<file path="src/rtl/mips_pkg.sv">
// Shared definitions for the fetch-side control slice.
//   pc_state_t         : run/step/halt controller state encoding (3 bits)
//   PC_INC_DEFAULT     : default sequential PC increment in bytes
//   PIPE_DEPTH_DEFAULT : default drain length after a halt
//   HALT_OPCODE        : opcode the decoder recognises as a halt
package mips_pkg;

  typedef enum logic [2:0] {
    S_IDLE      = 3'd0,
    S_RUN       = 3'd1,
    S_STEP_WAIT = 3'd2,
    S_STEP_EXEC = 3'd3,
    S_DRAIN     = 3'd4,
    S_HALTED    = 3'd5
  } pc_state_t;

  localparam int PC_INC_DEFAULT     = 4;
  localparam int PIPE_DEPTH_DEFAULT = 4;
  localparam logic [5:0] HALT_OPCODE = 6'h3f;

endpackage

</file>
<file path="src/rtl/next_pc_unit_if.sv">
// Bundle between next_pc_unit and its neighbours (PC register, hazard unit,
// decoder, debug unit).
//   master : next_pc_unit side (drives PC_NEXT/PC_CTRL/ENABLE/FLUSH_IF,
//            HALTED/STEP_ACK/CYCLE_COUNT and the STATE debug view)
//   slave  : environment side (drives PC_CUR, hazard, redirect, halt and
//            debug commands)
// Handshake semantics: PC_CTRL/ENABLE act as the valid for PC_NEXT; the PC
// register accepts PC_NEXT on every rising clock edge where ENABLE is high.
// DBG_START and DBG_STEP are single-cycle pulses with no ready; a pulse that
// arrives when the controller cannot use it is dropped, not queued.
interface next_pc_unit_if
  import mips_pkg::*;
#(
  parameter int W = 32
);
  logic [W-1:0] PC_CUR;
  logic         STALL;
  logic         BRANCH_TAKEN;
  logic [W-1:0] BRANCH_TARGET;
  logic         JUMP;
  logic [W-1:0] JUMP_TARGET;
  logic         HALT_DETECTED;
  logic         DBG_MODE;
  logic         DBG_START;
  logic         DBG_STEP;
  logic [W-1:0] PC_NEXT;
  logic         PC_CTRL;
  logic         ENABLE;
  logic         FLUSH_IF;
  logic         HALTED;
  logic         STEP_ACK;
  logic [31:0]  CYCLE_COUNT;
  pc_state_t    STATE;

  modport master (
    input  PC_CUR, STALL, BRANCH_TAKEN, BRANCH_TARGET, JUMP, JUMP_TARGET,
           HALT_DETECTED, DBG_MODE, DBG_START, DBG_STEP,
    output PC_NEXT, PC_CTRL, ENABLE, FLUSH_IF, HALTED, STEP_ACK,
           CYCLE_COUNT, STATE
  );

  modport slave (
    output PC_CUR, STALL, BRANCH_TAKEN, BRANCH_TARGET, JUMP, JUMP_TARGET,
           HALT_DETECTED, DBG_MODE, DBG_START, DBG_STEP,
    input  PC_NEXT, PC_CTRL, ENABLE, FLUSH_IF, HALTED, STEP_ACK,
           CYCLE_COUNT, STATE
  );

endinterface

</file>
<file path="src/rtl/sat_counter.sv">
// Saturating up-counter with synchronous clear.
//   CLK, RESET : clock, asynchronous active-high reset (count -> 0)
//   CLR        : synchronous clear, wins over INC
//   INC        : count up by one, holding at all-ones
//   COUNT      : current value
module sat_counter #(
  parameter int W = 32
) (
  input  logic         CLK,
  input  logic         RESET,
  input  logic         CLR,
  input  logic         INC,
  output logic [W-1:0] COUNT
);

  always_ff @(posedge CLK or posedge RESET) begin
    if (RESET) begin
      COUNT <= '0;
    end else if (CLR) begin
      COUNT <= '0;
    end else if (INC && (COUNT != '1)) begin
      COUNT <= COUNT + W'(1);
    end
  end

endmodule

</file>
<file path="src/rtl/next_pc_unit.sv">
// Fetch-side next-PC controller.
//   CLK, RESET : clock, asynchronous active-high reset
//   pc         : next_pc_unit_if.master bundle
//     PC_NEXT  : branch target > jump target > PC_CUR + PC_INC (mod 2^W)
//     ENABLE / PC_CTRL : PC write enable, only while advancing
//     FLUSH_IF : redirect accepted this cycle, kill the IF instruction
//     HALTED   : sticky, set once the pipeline has drained after a halt
//     STEP_ACK : one-cycle pulse after a single step retires its PC write
//     CYCLE_COUNT : saturating count of RUN/STEP_EXEC/DRAIN cycles
//     STATE    : controller state, for observation
module next_pc_unit
  import mips_pkg::*;
#(
  parameter int W          = 32,
  parameter int PC_INC     = PC_INC_DEFAULT,
  parameter int PIPE_DEPTH = PIPE_DEPTH_DEFAULT
) (
  input  logic          CLK,
  input  logic          RESET,
  next_pc_unit_if.master pc
);

  localparam int DW = (PIPE_DEPTH > 1) ? $clog2(PIPE_DEPTH) : 1;

  pc_state_t     state, state_next;
  logic [DW-1:0] drain_cnt;
  logic          advance;
  logic          eff_halt;
  logic          enable;
  logic          halted_q;
  logic          step_ack_q;
  logic          cnt_clr;
  logic          cnt_inc;

  // A halt decoded alongside a taken branch sits on the flushed path.
  assign eff_halt = pc.HALT_DETECTED & ~pc.BRANCH_TAKEN;
  assign advance  = (state == S_RUN) || (state == S_STEP_EXEC);
  assign enable   = advance & ~pc.STALL & ~eff_halt;

  always_ff @(posedge CLK or posedge RESET) begin
    if (RESET) begin
      state <= S_IDLE;
    end else begin
      state <= state_next;
    end
  end

  always_comb begin
    state_next = state;
    case (state)
      S_IDLE:      if (pc.DBG_START) state_next = pc.DBG_MODE ? S_STEP_WAIT : S_RUN;
      S_RUN:       if (eff_halt) state_next = S_DRAIN;
      S_STEP_WAIT: if (pc.DBG_STEP) state_next = S_STEP_EXEC;
      S_STEP_EXEC: begin
        if (eff_halt)       state_next = S_DRAIN;
        else if (!pc.STALL) state_next = S_STEP_WAIT;
      end
      S_DRAIN:     if (drain_cnt == '0) state_next = S_HALTED;
      S_HALTED:    state_next = S_HALTED;
      default:     state_next = S_IDLE;
    endcase
  end

  always_comb begin
    pc.PC_NEXT = pc.PC_CUR + W'(PC_INC);
    if (pc.BRANCH_TAKEN)  pc.PC_NEXT = pc.BRANCH_TARGET;
    else if (pc.JUMP)     pc.PC_NEXT = pc.JUMP_TARGET;
  end

  assign pc.ENABLE   = enable;
  assign pc.PC_CTRL  = enable;
  assign pc.FLUSH_IF = enable & (pc.BRANCH_TAKEN | pc.JUMP);
  assign pc.HALTED   = halted_q;
  assign pc.STEP_ACK = step_ack_q;
  assign pc.STATE    = state;

  // Drain counter is loaded on the edge that enters DRAIN, so DRAIN lasts
  // exactly PIPE_DEPTH cycles.
  always_ff @(posedge CLK or posedge RESET) begin
    if (RESET) begin
      drain_cnt  <= '0;
      halted_q   <= 1'b0;
      step_ack_q <= 1'b0;
    end else begin
      if (advance && eff_halt) begin
        drain_cnt <= DW'(PIPE_DEPTH - 1);
      end else if (state == S_DRAIN && drain_cnt != '0) begin
        drain_cnt <= drain_cnt - DW'(1);
      end
      halted_q   <= (state_next == S_HALTED);
      step_ack_q <= (state == S_STEP_EXEC) && (state_next == S_STEP_WAIT);
    end
  end

  assign cnt_clr = (state == S_IDLE) && pc.DBG_START;
  assign cnt_inc = advance || (state == S_DRAIN);

  sat_counter #(.W(32)) u_cycle_count (
    .CLK   (CLK),
    .RESET (RESET),
    .CLR   (cnt_clr),
    .INC   (cnt_inc),
    .COUNT (pc.CYCLE_COUNT)
  );

endmodule

</file>
<file path="src/flat_wrapper.sv">
// flat-port wrapper written by rule: the top's interface ports become plain ports
module next_pc_unit_flat import mips_pkg::*;
#(
  parameter int W          = 32,
  parameter int PC_INC     = PC_INC_DEFAULT,
  parameter int PIPE_DEPTH = PIPE_DEPTH_DEFAULT
)
  (CLK, RESET, pc_PC_CUR, pc_STALL, pc_BRANCH_TAKEN, pc_BRANCH_TARGET, pc_JUMP, pc_JUMP_TARGET, pc_HALT_DETECTED, pc_DBG_MODE, pc_DBG_START, pc_DBG_STEP, pc_PC_NEXT, pc_PC_CTRL, pc_ENABLE, pc_FLUSH_IF, pc_HALTED, pc_STEP_ACK, pc_CYCLE_COUNT, pc_STATE);
  next_pc_unit_if #(.W(W)) pc_i ();
  input  logic CLK;
  input  logic RESET;
  input wire logic [$bits(pc_i.PC_CUR)-1:0] pc_PC_CUR;
  input wire logic [$bits(pc_i.STALL)-1:0] pc_STALL;
  input wire logic [$bits(pc_i.BRANCH_TAKEN)-1:0] pc_BRANCH_TAKEN;
  input wire logic [$bits(pc_i.BRANCH_TARGET)-1:0] pc_BRANCH_TARGET;
  input wire logic [$bits(pc_i.JUMP)-1:0] pc_JUMP;
  input wire logic [$bits(pc_i.JUMP_TARGET)-1:0] pc_JUMP_TARGET;
  input wire logic [$bits(pc_i.HALT_DETECTED)-1:0] pc_HALT_DETECTED;
  input wire logic [$bits(pc_i.DBG_MODE)-1:0] pc_DBG_MODE;
  input wire logic [$bits(pc_i.DBG_START)-1:0] pc_DBG_START;
  input wire logic [$bits(pc_i.DBG_STEP)-1:0] pc_DBG_STEP;
  output wire logic [$bits(pc_i.PC_NEXT)-1:0] pc_PC_NEXT;
  output wire logic [$bits(pc_i.PC_CTRL)-1:0] pc_PC_CTRL;
  output wire logic [$bits(pc_i.ENABLE)-1:0] pc_ENABLE;
  output wire logic [$bits(pc_i.FLUSH_IF)-1:0] pc_FLUSH_IF;
  output wire logic [$bits(pc_i.HALTED)-1:0] pc_HALTED;
  output wire logic [$bits(pc_i.STEP_ACK)-1:0] pc_STEP_ACK;
  output wire logic [$bits(pc_i.CYCLE_COUNT)-1:0] pc_CYCLE_COUNT;
  output wire logic [$bits(pc_i.STATE)-1:0] pc_STATE;
  assign pc_i.PC_CUR = pc_PC_CUR;
  assign pc_i.STALL = pc_STALL;
  assign pc_i.BRANCH_TAKEN = pc_BRANCH_TAKEN;
  assign pc_i.BRANCH_TARGET = pc_BRANCH_TARGET;
  assign pc_i.JUMP = pc_JUMP;
  assign pc_i.JUMP_TARGET = pc_JUMP_TARGET;
  assign pc_i.HALT_DETECTED = pc_HALT_DETECTED;
  assign pc_i.DBG_MODE = pc_DBG_MODE;
  assign pc_i.DBG_START = pc_DBG_START;
  assign pc_i.DBG_STEP = pc_DBG_STEP;
  assign pc_PC_NEXT = pc_i.PC_NEXT;
  assign pc_PC_CTRL = pc_i.PC_CTRL;
  assign pc_ENABLE = pc_i.ENABLE;
  assign pc_FLUSH_IF = pc_i.FLUSH_IF;
  assign pc_HALTED = pc_i.HALTED;
  assign pc_STEP_ACK = pc_i.STEP_ACK;
  assign pc_CYCLE_COUNT = pc_i.CYCLE_COUNT;
  assign pc_STATE = pc_i.STATE;
  next_pc_unit #(.W(W), .PC_INC(PC_INC), .PIPE_DEPTH(PIPE_DEPTH)) u_core (.CLK(CLK), .RESET(RESET), .pc(pc_i));
endmodule
</file>
<file path="config.mk">
export PLATFORM = ihp-sg13g2
export DESIGN_NAME = next_pc_unit_flat
export DESIGN_NICKNAME = d
export VERILOG_FILES = /design/src/rtl/mips_pkg.sv /design/src/rtl/next_pc_unit_if.sv /design/src/rtl/sat_counter.sv /design/src/rtl/next_pc_unit.sv /design/src/flat_wrapper.sv
export SDC_FILE = /design/constraint.sdc
export NUM_CORES = 1
export LEC_CHECK = 0
export BUFFER_PORTS_ARGS = -buffer_cell sg13g2_buf_2
export CORE_MARGIN = 35
export CORE_UTILIZATION = 55
export CTS_CLUSTER_DIAMETER = 100
export DETAILED_ROUTE_END_ITERATION = 7
export PLACE_DENSITY = 0.92
export SLEW_MARGIN = 10
export SYNTH_ARGS = -nofsm -noshare
export SYNTH_HDL_FRONTEND = slang
export SYNTH_SLANG_ARGS = --single-unit
export TNS_END_PERCENT = 1
</file>
<file path="constraint.sdc">
create_clock -name CLK -period 2.1 [get_ports CLK]
set_input_delay 0.105 -clock CLK [delete_from_list [all_inputs] [get_ports CLK]]
set_output_delay 0.105 -clock CLK [all_outputs]
set_load 0.01 [all_outputs]
</file>
==> results_dict.tcl, run 1 <==
set metrics [dict create \
    port_buffers 176 \
    cts_sinks 39 \
    switching_power_uw 765 \
    clk_latency_ns 0.24 \
    rows 28 \
    hold_buffers 0 \
    drc_errors 0 \
    grt_pass1_wl_um 31200 \
    r2r-start "u_core.u_cycle_count.COUNT[6]" \
    finClkSkew_ns 0.00875 \
    fin_util_pct 70.8 \
    netlist_instances 497 \
    syn_nets 602 \
    fmaxAchievable_ghz 0.517 \
    critPathLaunchType "flop" \
    hp-class "input port to flop" \
    tapCellCount 0 \
    cts_tree "built" \
    multi_input_area_sq_mm 0.00410 \
    drtPass1Iterations 5 \
    n_antenna_cell 0 \
    setup_viol_count_final 0 \
    ys_seq_area_share_pct 29.2 \
    drv_fanout 0 \
    grt_pass1_vias 4141 \
    antenna_found_initial 0 \
    drive_gt1_share_pct 28.4 \
    io_pins 177 \
    relSlewSlack_pct 82.5 \
    r2r_cells 6 \
    initial_core_util_pct 56.8 \
    wire_per_inst_um 32.0 \
    final.setup.tns_ns 0 \
    area_delta_synth_final_pct 24.7 \
    grt_use_total_pct 8.88 \
    dp_hpwl_um 18700 \
    clockPowerShare_pct 13.4 \
    min_path_cells 3 \
    seqPwrFrac_pct 51.8 \
    slew_viol_final 0 \
    synth-seq-cells 39 \
    first_iter_violations 409 \
    syn_area_per_cell_sq_um 13.2 \
    nFillCells 560 \
    p_leak_uw 0.258 \
    crit_required_ns 2.22 \
    place_congestion 0.654 \
    ir_drop_v 0.00782 \
    grt_start_max_net_pins 9 \
    rsz0062_at_grt "no" \
    core_sq_mm 0.0115 \
    ctsLongestPathBuffers 2 \
    p_comb_share_pct 34.8 \
    cts_resized 0 \
    die_w_um 179 \
    cp.arrival_ns 2.05 \
    hold_path.startpoint "pc_DBG_MODE" \
    htreeDepth 3 \
    tightest_slew_ns 0.438 \
    swShare_pct 31.4 \
    reg2reg_slack_ns 0.17 \
    min_period_ns 1.93 \
    max_cap_violations 0 \
    fin_nets 786 \
    path_clk_slew_ns 0.05 \
    via_per_inst 6.71 \
    period_share_pct 92.1 \
    p_int_uw 1670 \
    cp_max_fo 7 \
    die_h_um 179 \
    synth_cell_type_count 32 \
    routed_wl_um 21800 \
    ant_nets 0 \
    crit_type "flop to flop" \
    powerDensity_mw_per_mm2 298 \
    grt_overflow 0 \
    via_count 4564 \
    syn_area_sq_mm 0.00655 \
    seq_area_sq_mm 0.00191 \
    hold_viol 0 \
    root_buffer "buf_4" \
    ys.flop_type "dfrbpq_1" \
    min_to "u_core.pc.STATE[0]" \
    die_area_sq_mm 0.0321 \
    status "finished, final reports clean" \
    cp-end-kind "flop" \
    rr_endpoint "u_core.u_cycle_count.COUNT[12]" \
    yosys_warnings 1 \
    cts_setup_buffers 0 \
    cts_buffers 9 \
]
per-layer routing:
metal	wire length [um]	track usage, %	vias to the layer above	share of wire (%)
Metal2	10400	22.1	2116	48
Metal1	-	-	2182	-
Metal3	10100	14.2	266	46
Metal5	0	0	-	0
Metal4	1320	0.0419	0	6.0
how the worst max path moves through the flow:
stage                                        start                        endpoint  slack (ns)  cells past startpoint
floorplan           u_core.u_cycle_count.COUNT[11]   u_core.u_cycle_count.COUNT[6]        0.72                      9
global placement     u_core.u_cycle_count.COUNT[6]  u_core.u_cycle_count.COUNT[12]        0.36                      6
detailed placement   u_core.u_cycle_count.COUNT[6]  u_core.u_cycle_count.COUNT[12]        0.23                      6
CTS                  u_core.u_cycle_count.COUNT[6]  u_core.u_cycle_count.COUNT[12]        0.22                      6
global route         u_core.u_cycle_count.COUNT[6]  u_core.u_cycle_count.COUNT[14]        0.06                      6
finish               u_core.u_cycle_count.COUNT[6]  u_core.u_cycle_count.COUNT[12]        0.17                      6
critical path, cell delays in order (launching register included):
cell and delay (ns):
dfrbpq_1 0.25, nand4_1 0.36, nor4_2 0.37, nand4_1 0.37, buf_1 0.22, nand4_1 0.09, mux2_1 0.16
layout by cell type, fill, tap and decap left out, drive strengths merged, types with 18 or more instances in the layout:
master  netlist  final
nand2        38     38
nand4        38     38
nand3        35     35
nor3         18     18
nor2         40     40
inv          28     29
buf          41    223
mux2         29     29
a21oi        27     27
dfrbpq       39     39
o21ai        39     39
power groups by stage:
stage	combinational (uW)	clock (uW)	sequential, uW
finish	848	327	1260
floorplan	495	0	1270
CTS	843	331	1260
global route	926	364	1270
detailed placement	840	0	1270
global placement	806	0	1270
kinds of logic after synthesis:
kind of cell | count (synthesis) | synth area share (%)
AND/OR/NAND/NOR | 252 | 37.0
AO/OA/AOI/OAI | 89 | 13.3
buffers and inverters | 69 | 8.28
flip-flops | 39 | 29.2
multiplexers | 29 | 8.03
XOR/XNOR | 19 | 4.21
flip-flops by register name, indices dropped and copies added, names as in the netlist:
signal,cells
u_core.pc.STEP_ACK,1
u_core.pc.HALTED,1
u_core.drain_cnt,2
u_core.u_cycle_count.COUNT,32
u_core.pc.STATE,3
cells in the mapped netlist (all sizes together), types with 9 or more instances:
| master | number | area [sq um] |
|---|---|---|
| a21oi | 27 | 250 |
| a22oi | 16 | 174 |
| and2 | 16 | 145 |
| and3 | 9 | 114 |
| buf | 41 | 390 |
| dfrbpq | 39 | 1910 |
| inv | 28 | 152 |
| mux2 | 29 | 526 |
| nand2 | 38 | 276 |
| nand2b | 13 | 118 |
| nand3 | 35 | 318 |
| nand4 | 38 | 414 |
| nor2 | 40 | 290 |
| nor2b | 12 | 109 |
| nor3 | 18 | 171 |
| nor4 | 11 | 163 |
| o21ai | 39 | 354 |
| or4 | 9 | 131 |
| xnor2 | 9 | 131 |
| xor2 | 10 | 145 |
cell type report:
cell class                      instances  share of cell area, %
Multi-Input combinational cell        389                   50.1
Sequential cell                        39                   23.4
Timing Repair Buffer                  214                   22.9
Inverter                               28                   1.87
Clock buffer                            9                   1.60
Clock inverter                          1                 0.0666
metrics by stage:
stage	area (sq um)	hold slack, ns	total power (uW)	worst slack (ns)	cells
after floorplan	6550	0.257	1760	0.724	497
after global placement	8030	0.298	2070	0.357	670
after detailed placement	8030	0.302	2110	0.234	670
after CTS	8170	0.128	2440	0.224	680
after global routing	8170	0.115	2560	0.0640	680
final	8170	0.136	2440	0.167	680
Note: power is estimated with default switching activity, not from simulation.
==> inputs of run 2 (changes only) <==
- CORE_UTILIZATION: 55 -> 38
- CTS_BUF_LIST: unset -> sg13g2_buf_4
- PLACE_DENSITY: 0.92 -> 0.68
- SETUP_SLACK_MARGIN: unset -> 0.4
==> results_dict.tcl, run 2 (synthesis results as in run 1) <==
set metrics [dict create \
    status "finished, final reports clean" \
    rows 33 \
    min_path_cells 3 \
    metal2_usage_pct 16.7 \
    clockPowerShare_pct 13.4 \
    r2r_cells 6 \
    p_comb_share_pct 34.6 \
    grt_use_total_pct 7.19 \
    cts_sinks 39 \
    largest_reg_flops 32 \
    clk_latency_ns 0.23 \
    drc_errors 0 \
    min_period_ns 1.65 \
    io_pins 177 \
    critPathLaunchType "flop" \
    htreeDepth 3 \
    min_to "u_core.pc.STATE[0]" \
    fin_nets 794 \
    relSlewSlack_pct 84.2 \
    wire_per_inst_um 32.6 \
    cp_max_fo 8 \
    via_per_inst 6.27 \
    hp-class "input port to flop" \
    hold_path.startpoint "pc_DBG_MODE" \
    regMostFlops "u_core.u_cycle_count.COUNT" \
    busiest_layer "Metal2" \
    rr_endpoint "u_core.u_cycle_count.COUNT[2]" \
    cp.arrival_ns 1.77 \
    grt_start_max_net_pins 9 \
    die_w_um 201 \
    tapCellCount 0 \
    grt_overflow 0 \
    switching_power_uw 755 \
    cp-end-kind "flop" \
    grt_use_metal3_pct 12.4 \
    routed_wl_um 22400 \
    fmaxAchievable_ghz 0.604 \
    root_buffer "buf_4" \
    period_share_pct 78.8 \
    ctsLongestPathBuffers 2 \
    path_clk_slew_ns 0.04 \
    cts_buffers 9 \
    max_cap_violations 0 \
    powerDensity_mw_per_mm2 294 \
    slew_viol_final 0 \
    wl_metal4_um 394 \
    final.setup.tns_ns 0 \
    drive_gt1_share_pct 28.6 \
    cts_tree "built" \
    reg2reg_slack_ns 0.45 \
    metal3_length_um 10900 \
    n_antenna_cell 0 \
    first_iter_violations 273 \
    area_delta_synth_final_pct 26.0 \
    via_count 4317 \
    dp_hpwl_um 19100 \
    r2r-start "u_core.pc.STATE[1]" \
    p_int_uw 1670 \
    seqPwrFrac_pct 52.0 \
    die_area_sq_mm 0.0405 \
    port_buffers 176 \
    crit_type "flop to flop" \
    final_cell_mix "buf_2, buf_1, nor2_1, o21ai_1, dfrbpq_1" \
    wl_metal2_um 11100 \
    place_congestion 0.628 \
    initial_core_util_pct 40.1 \
    ant_nets 0 \
    grt_pass1_wl_um 31900 \
    swShare_pct 31.1 \
    drv_fanout 0 \
    p_leak_uw 0.541 \
    antenna_found_initial 0 \
    core_sq_mm 0.0163 \
    setup_viol_count_final 0 \
    finClkSkew_ns 0.00864 \
    crit_required_ns 2.21 \
    die_h_um 201 \
    fin_cells 688 \
    tightest_slew_ns 0.397 \
    hold_viol 0 \
    drtPass1Iterations 4 \
    placed_cells 673 \
    ir_drop_v 0.00357 \
    final_common_cell "buf_2" \
    metal4_usage_pct 0.0437 \
    grt_pass1_vias 4325 \
    rsz0062_at_grt "yes" \
]
run 2: cell types whose count changed in the layout (fill, tap and decap cells not counted), sizes merged:
cell and change:
buf +8
run 2: what timing repair did:
| item | in CTS | in global routing |
|---|---|---|
| setup endpoints to repair | 8 | 15 |
| setup buffers | 3 | 2 |
| pin swaps | 1 | 2 |
| hold buffers | 0 | 0 |
| resized for setup | 0 | 1 |
| endpoints found under the hold margin | 0 | 0 |
run 2: layer usage:
layer	vias up	share of wire [%]
Metal4	0	1.8
Metal1	2190	-
Metal2	2026	49
Metal3	101	49
Metal5	-	0
run 2: power by group through the flow:
| stage | sequential, uW | clock (uW) | combinational, uW |
|---|---|---|---|
| floorplan | 1270 | 0 | 495 |
| global placement | 1270 | 0 | 822 |
| global route | 1280 | 365 | 935 |
| detailed placement | 1270 | 0 | 842 |
| finish | 1260 | 324 | 840 |
| CTS | 1260 | 335 | 846 |
run 2: area by class of cell:
class	instances	area, sq um
Inverter	28	152
Timing Repair Buffer	222	1950
Sequential cell	39	1910
Clock buffer	9	131
Multi-Input combinational cell	389	4100
Fill cell	1016	8090
Clock inverter	1	5.44
run 2: worst max path at each step:
stage | from | to | slack, ns | cells past startpoint
2_1_floorplan | u_core.u_cycle_count.COUNT[11] | u_core.u_cycle_count.COUNT[6] | 0.72 | 9
3_3_place_gp | u_core.u_cycle_count.COUNT[6] | u_core.u_cycle_count.COUNT[16] | 0.46 | 6
3_5_place_dp | u_core.u_cycle_count.COUNT[7] | u_core.u_cycle_count.COUNT[3] | 0.37 | 6
4_1_cts | u_core.u_cycle_count.COUNT[11] | u_core.u_cycle_count.COUNT[22] | 0.39 | 7
5_1_grt | u_core.pc.STATE[1] | u_core.u_cycle_count.COUNT[2] | 0.31 | 6
6_report | u_core.pc.STATE[1] | u_core.u_cycle_count.COUNT[2] | 0.45 | 6
run 2: critical path: stages, from the launching register on:
cell and delay, ns:
dfrbpq_1 0.24, nand2b_1 0.21, o21ai_1 0.34, buf_1 0.22, buf_1 0.21, nand4_1 0.16, mux2_1 0.16
run 2: through the flow:
stage / utilization (%) / cell area (sq um) / hold slack [ns] / setup WS (ns) / power (uW)
global route: 50.5 / 8260 / 0.132 / 0.311 / 2580
global placement: 49.3 / 8060 / 0.300 / 0.457 / 2090
finish: 50.5 / 8260 / 0.138 / 0.445 / 2430
CTS: 50.3 / 8220 / 0.129 / 0.392 / 2440
floorplan: - / 6550 / 0.257 / 0.724 / 1760
detailed placement: 49.3 / 8060 / 0.309 / 0.371 / 2120
==> inputs of run 3 (changes only) <==
- clock period: 2.1 -> 1.6 ns (I/O delays scaled with it)
==> results_dict.tcl, run 3 (synthesis results as in run 1) <==
set metrics [dict create \
    status "finished, final reports clean" \
    swShare_pct 31.3 \
    root_buffer "buf_4" \
    dp_hpwl_um 19400 \
    crit_path_frequent_cell "buf_1" \
    stdcell_area_sq_mm 0.00879 \
    reg2reg_slack_ns 0.27 \
    hold_viol 0 \
    min_period_ns 1.33 \
    r2r-start "u_core.u_cycle_count.COUNT[14]" \
    via_per_inst 6.11 \
    crit_type "flop to flop" \
    p_int_uw 2270 \
    final_cell_mix "buf_2, buf_1, o21ai_1, nand4_1, nor2_1" \
    clockPowerShare_pct 13.5 \
    cts_tree "built" \
    slowest_stage "dfrbpq_2" \
    grt_pass1_vias 4523 \
    grt_use_total_pct 7.61 \
    wl_metal2_um 11900 \
    crit_required_ns 1.71 \
    rows 33 \
    cts_sinks 39 \
    path_clk_slew_ns 0.04 \
    grt_overflow 0 \
    via_count 4548 \
    p_leak_uw 0.513 \
    rsz0062_at_grt "yes" \
    ctsLongestPathBuffers 2 \
    antenna_found_initial 0 \
    critical_path.max_stage_delay_ns 0.19 \
    slew_viol_final 0 \
    min_path_cells 3 \
    max_cap_violations 0 \
    final.setup.tns_ns 0 \
    rr_endpoint "u_core.u_cycle_count.COUNT[25]" \
    seq_area_sq_mm 0.00194 \
    clk_latency_ns 0.23 \
    core_sq_mm 0.0163 \
    regMostFlops "u_core.u_cycle_count.COUNT" \
    port_buffers 176 \
    die_h_um 201 \
    tightest_slew_ns 0.375 \
    cp.arrival_ns 1.44 \
    area_delta_synth_final_pct 34.1 \
    cp.depth 8 \
    power.total_uw 3310 \
    finClkSkew_ns 0.00525 \
    setup_viol_count_final 0 \
    wl_metal4_um 870 \
    drive_gt1_share_pct 32.0 \
    multi_input_area_sq_mm 0.00416 \
    routed.top_layer "Metal4" \
    wire_per_inst_um 31.7 \
    nFillCells 982 \
    placed_cell_area_sq_mm 0.00815 \
    p_comb_share_pct 36.6 \
    grt_start_max_net_pins 9 \
    relSlewSlack_pct 85.1 \
    hold_path.startpoint "pc_HALT_DETECTED" \
    n_antenna_cell 0 \
    r2r_cells 8 \
    path_buf_inv 3 \
    die_w_um 201 \
    largest_reg_flops 32 \
    cts_buffers 9 \
    ir_drop_v 0.00371 \
    critPathLaunchType "flop" \
    initial_core_util_pct 40.1 \
    min_to "u_core.pc.STATE[2]" \
    io_pins 177 \
    ant_nets 0 \
    period_share_pct 83.4 \
    powerDensity_mw_per_mm2 377 \
    fmaxAchievable_ghz 0.750 \
    seqPwrFrac_pct 49.9 \
    path_delay_family "simple AND/OR/NAND/NOR gates" \
    routed_wl_um 23600 \
    cp-end-kind "flop" \
    htreeDepth 3 \
    drtPass1Iterations 5 \
    tapCellCount 0 \
    switching_power_uw 1030 \
    metal3_length_um 10700 \
    die_area_sq_mm 0.0405 \
    cp_max_fo 4 \
    drv_fanout 0 \
    drc_errors 0 \
    place_congestion 0.621 \
    final_common_cell "buf_2" \
    hp-class "input port to flop" \
    first_iter_violations 334 \
    fin_nets 844 \
    path_cells "nand3_1 -> buf_1 -> nor4_2 -> buf_2 -> nand4_1 -> buf_1 -> or3_2 -> a21oi_1" \
    grt_pass1_wl_um 33700 \
]
-- run 3: area by class of cell --
class / instances / share of cell area (%)
Multi-Input combinational cell: 389 / 47.3
Timing Repair Buffer: 272 / 27.0
Sequential cell: 39 / 22.1
Inverter: 28 / 1.73
Clock buffer: 9 / 1.49
Clock inverter: 7 / 0.434
-- run 3: worst max path at each step --
stage                                              start                              to  slack, ns
after floorplan           u_core.u_cycle_count.COUNT[11]   u_core.u_cycle_count.COUNT[6]       0.30
after global placement     u_core.u_cycle_count.COUNT[1]  u_core.u_cycle_count.COUNT[22]       0.18
after detailed placement                    pc_PC_CUR[4]                  pc_PC_NEXT[15]       0.12
after CTS                  u_core.u_cycle_count.COUNT[6]  u_core.u_cycle_count.COUNT[21]       0.33
after global routing      u_core.u_cycle_count.COUNT[14]  u_core.u_cycle_count.COUNT[25]       0.18
final                     u_core.u_cycle_count.COUNT[14]  u_core.u_cycle_count.COUNT[25]       0.27
-- run 3: timing repair --
item	CTS	global route
setup buffers	42	2
resized for setup	30	1
endpoints found under the setup margin	50	54
hold buffers	0	0
pin swaps	23	4
-- run 3: worst min-delay path, cell delays in order --
cell and delay [ns]:
buf_2 0.06, nand2b_1 0.10, o21ai_1 0.07
-- run 3: routing by layer --
metal	vias up	global-route usage, %
Metal2	2089	18.6
Metal4	0	0.0656
Metal5	-	0
Metal1	2306	-
Metal3	153	12.4
-- run 3: stage by stage --
step / setup WS (ns) / std cells / hold slack (ns) / utilization (%)
global placement: 0.179 / 684 / 0.300 / 49.9
detailed placement: 0.120 / 684 / 0.307 / 49.9
floorplan: 0.299 / 497 / 0.207 / -
CTS: 0.329 / 742 / 0.105 / 53.6
finish: 0.266 / 744 / 0.115 / 53.7
global route: 0.180 / 744 / 0.0971 / 53.7
-- run 3: power groups by stage --
| stage | logic (uW) | registers [uW] | clock network (uW) |
|---|---|---|---|
| after detailed placement | 1140 | 1660 | 0 |
| final | 1210 | 1650 | 448 |
| after floorplan | 650 | 1670 | 0 |
| after global placement | 1120 | 1650 | 0 |
| after CTS | 1210 | 1650 | 463 |
| after global routing | 1350 | 1670 | 508 |
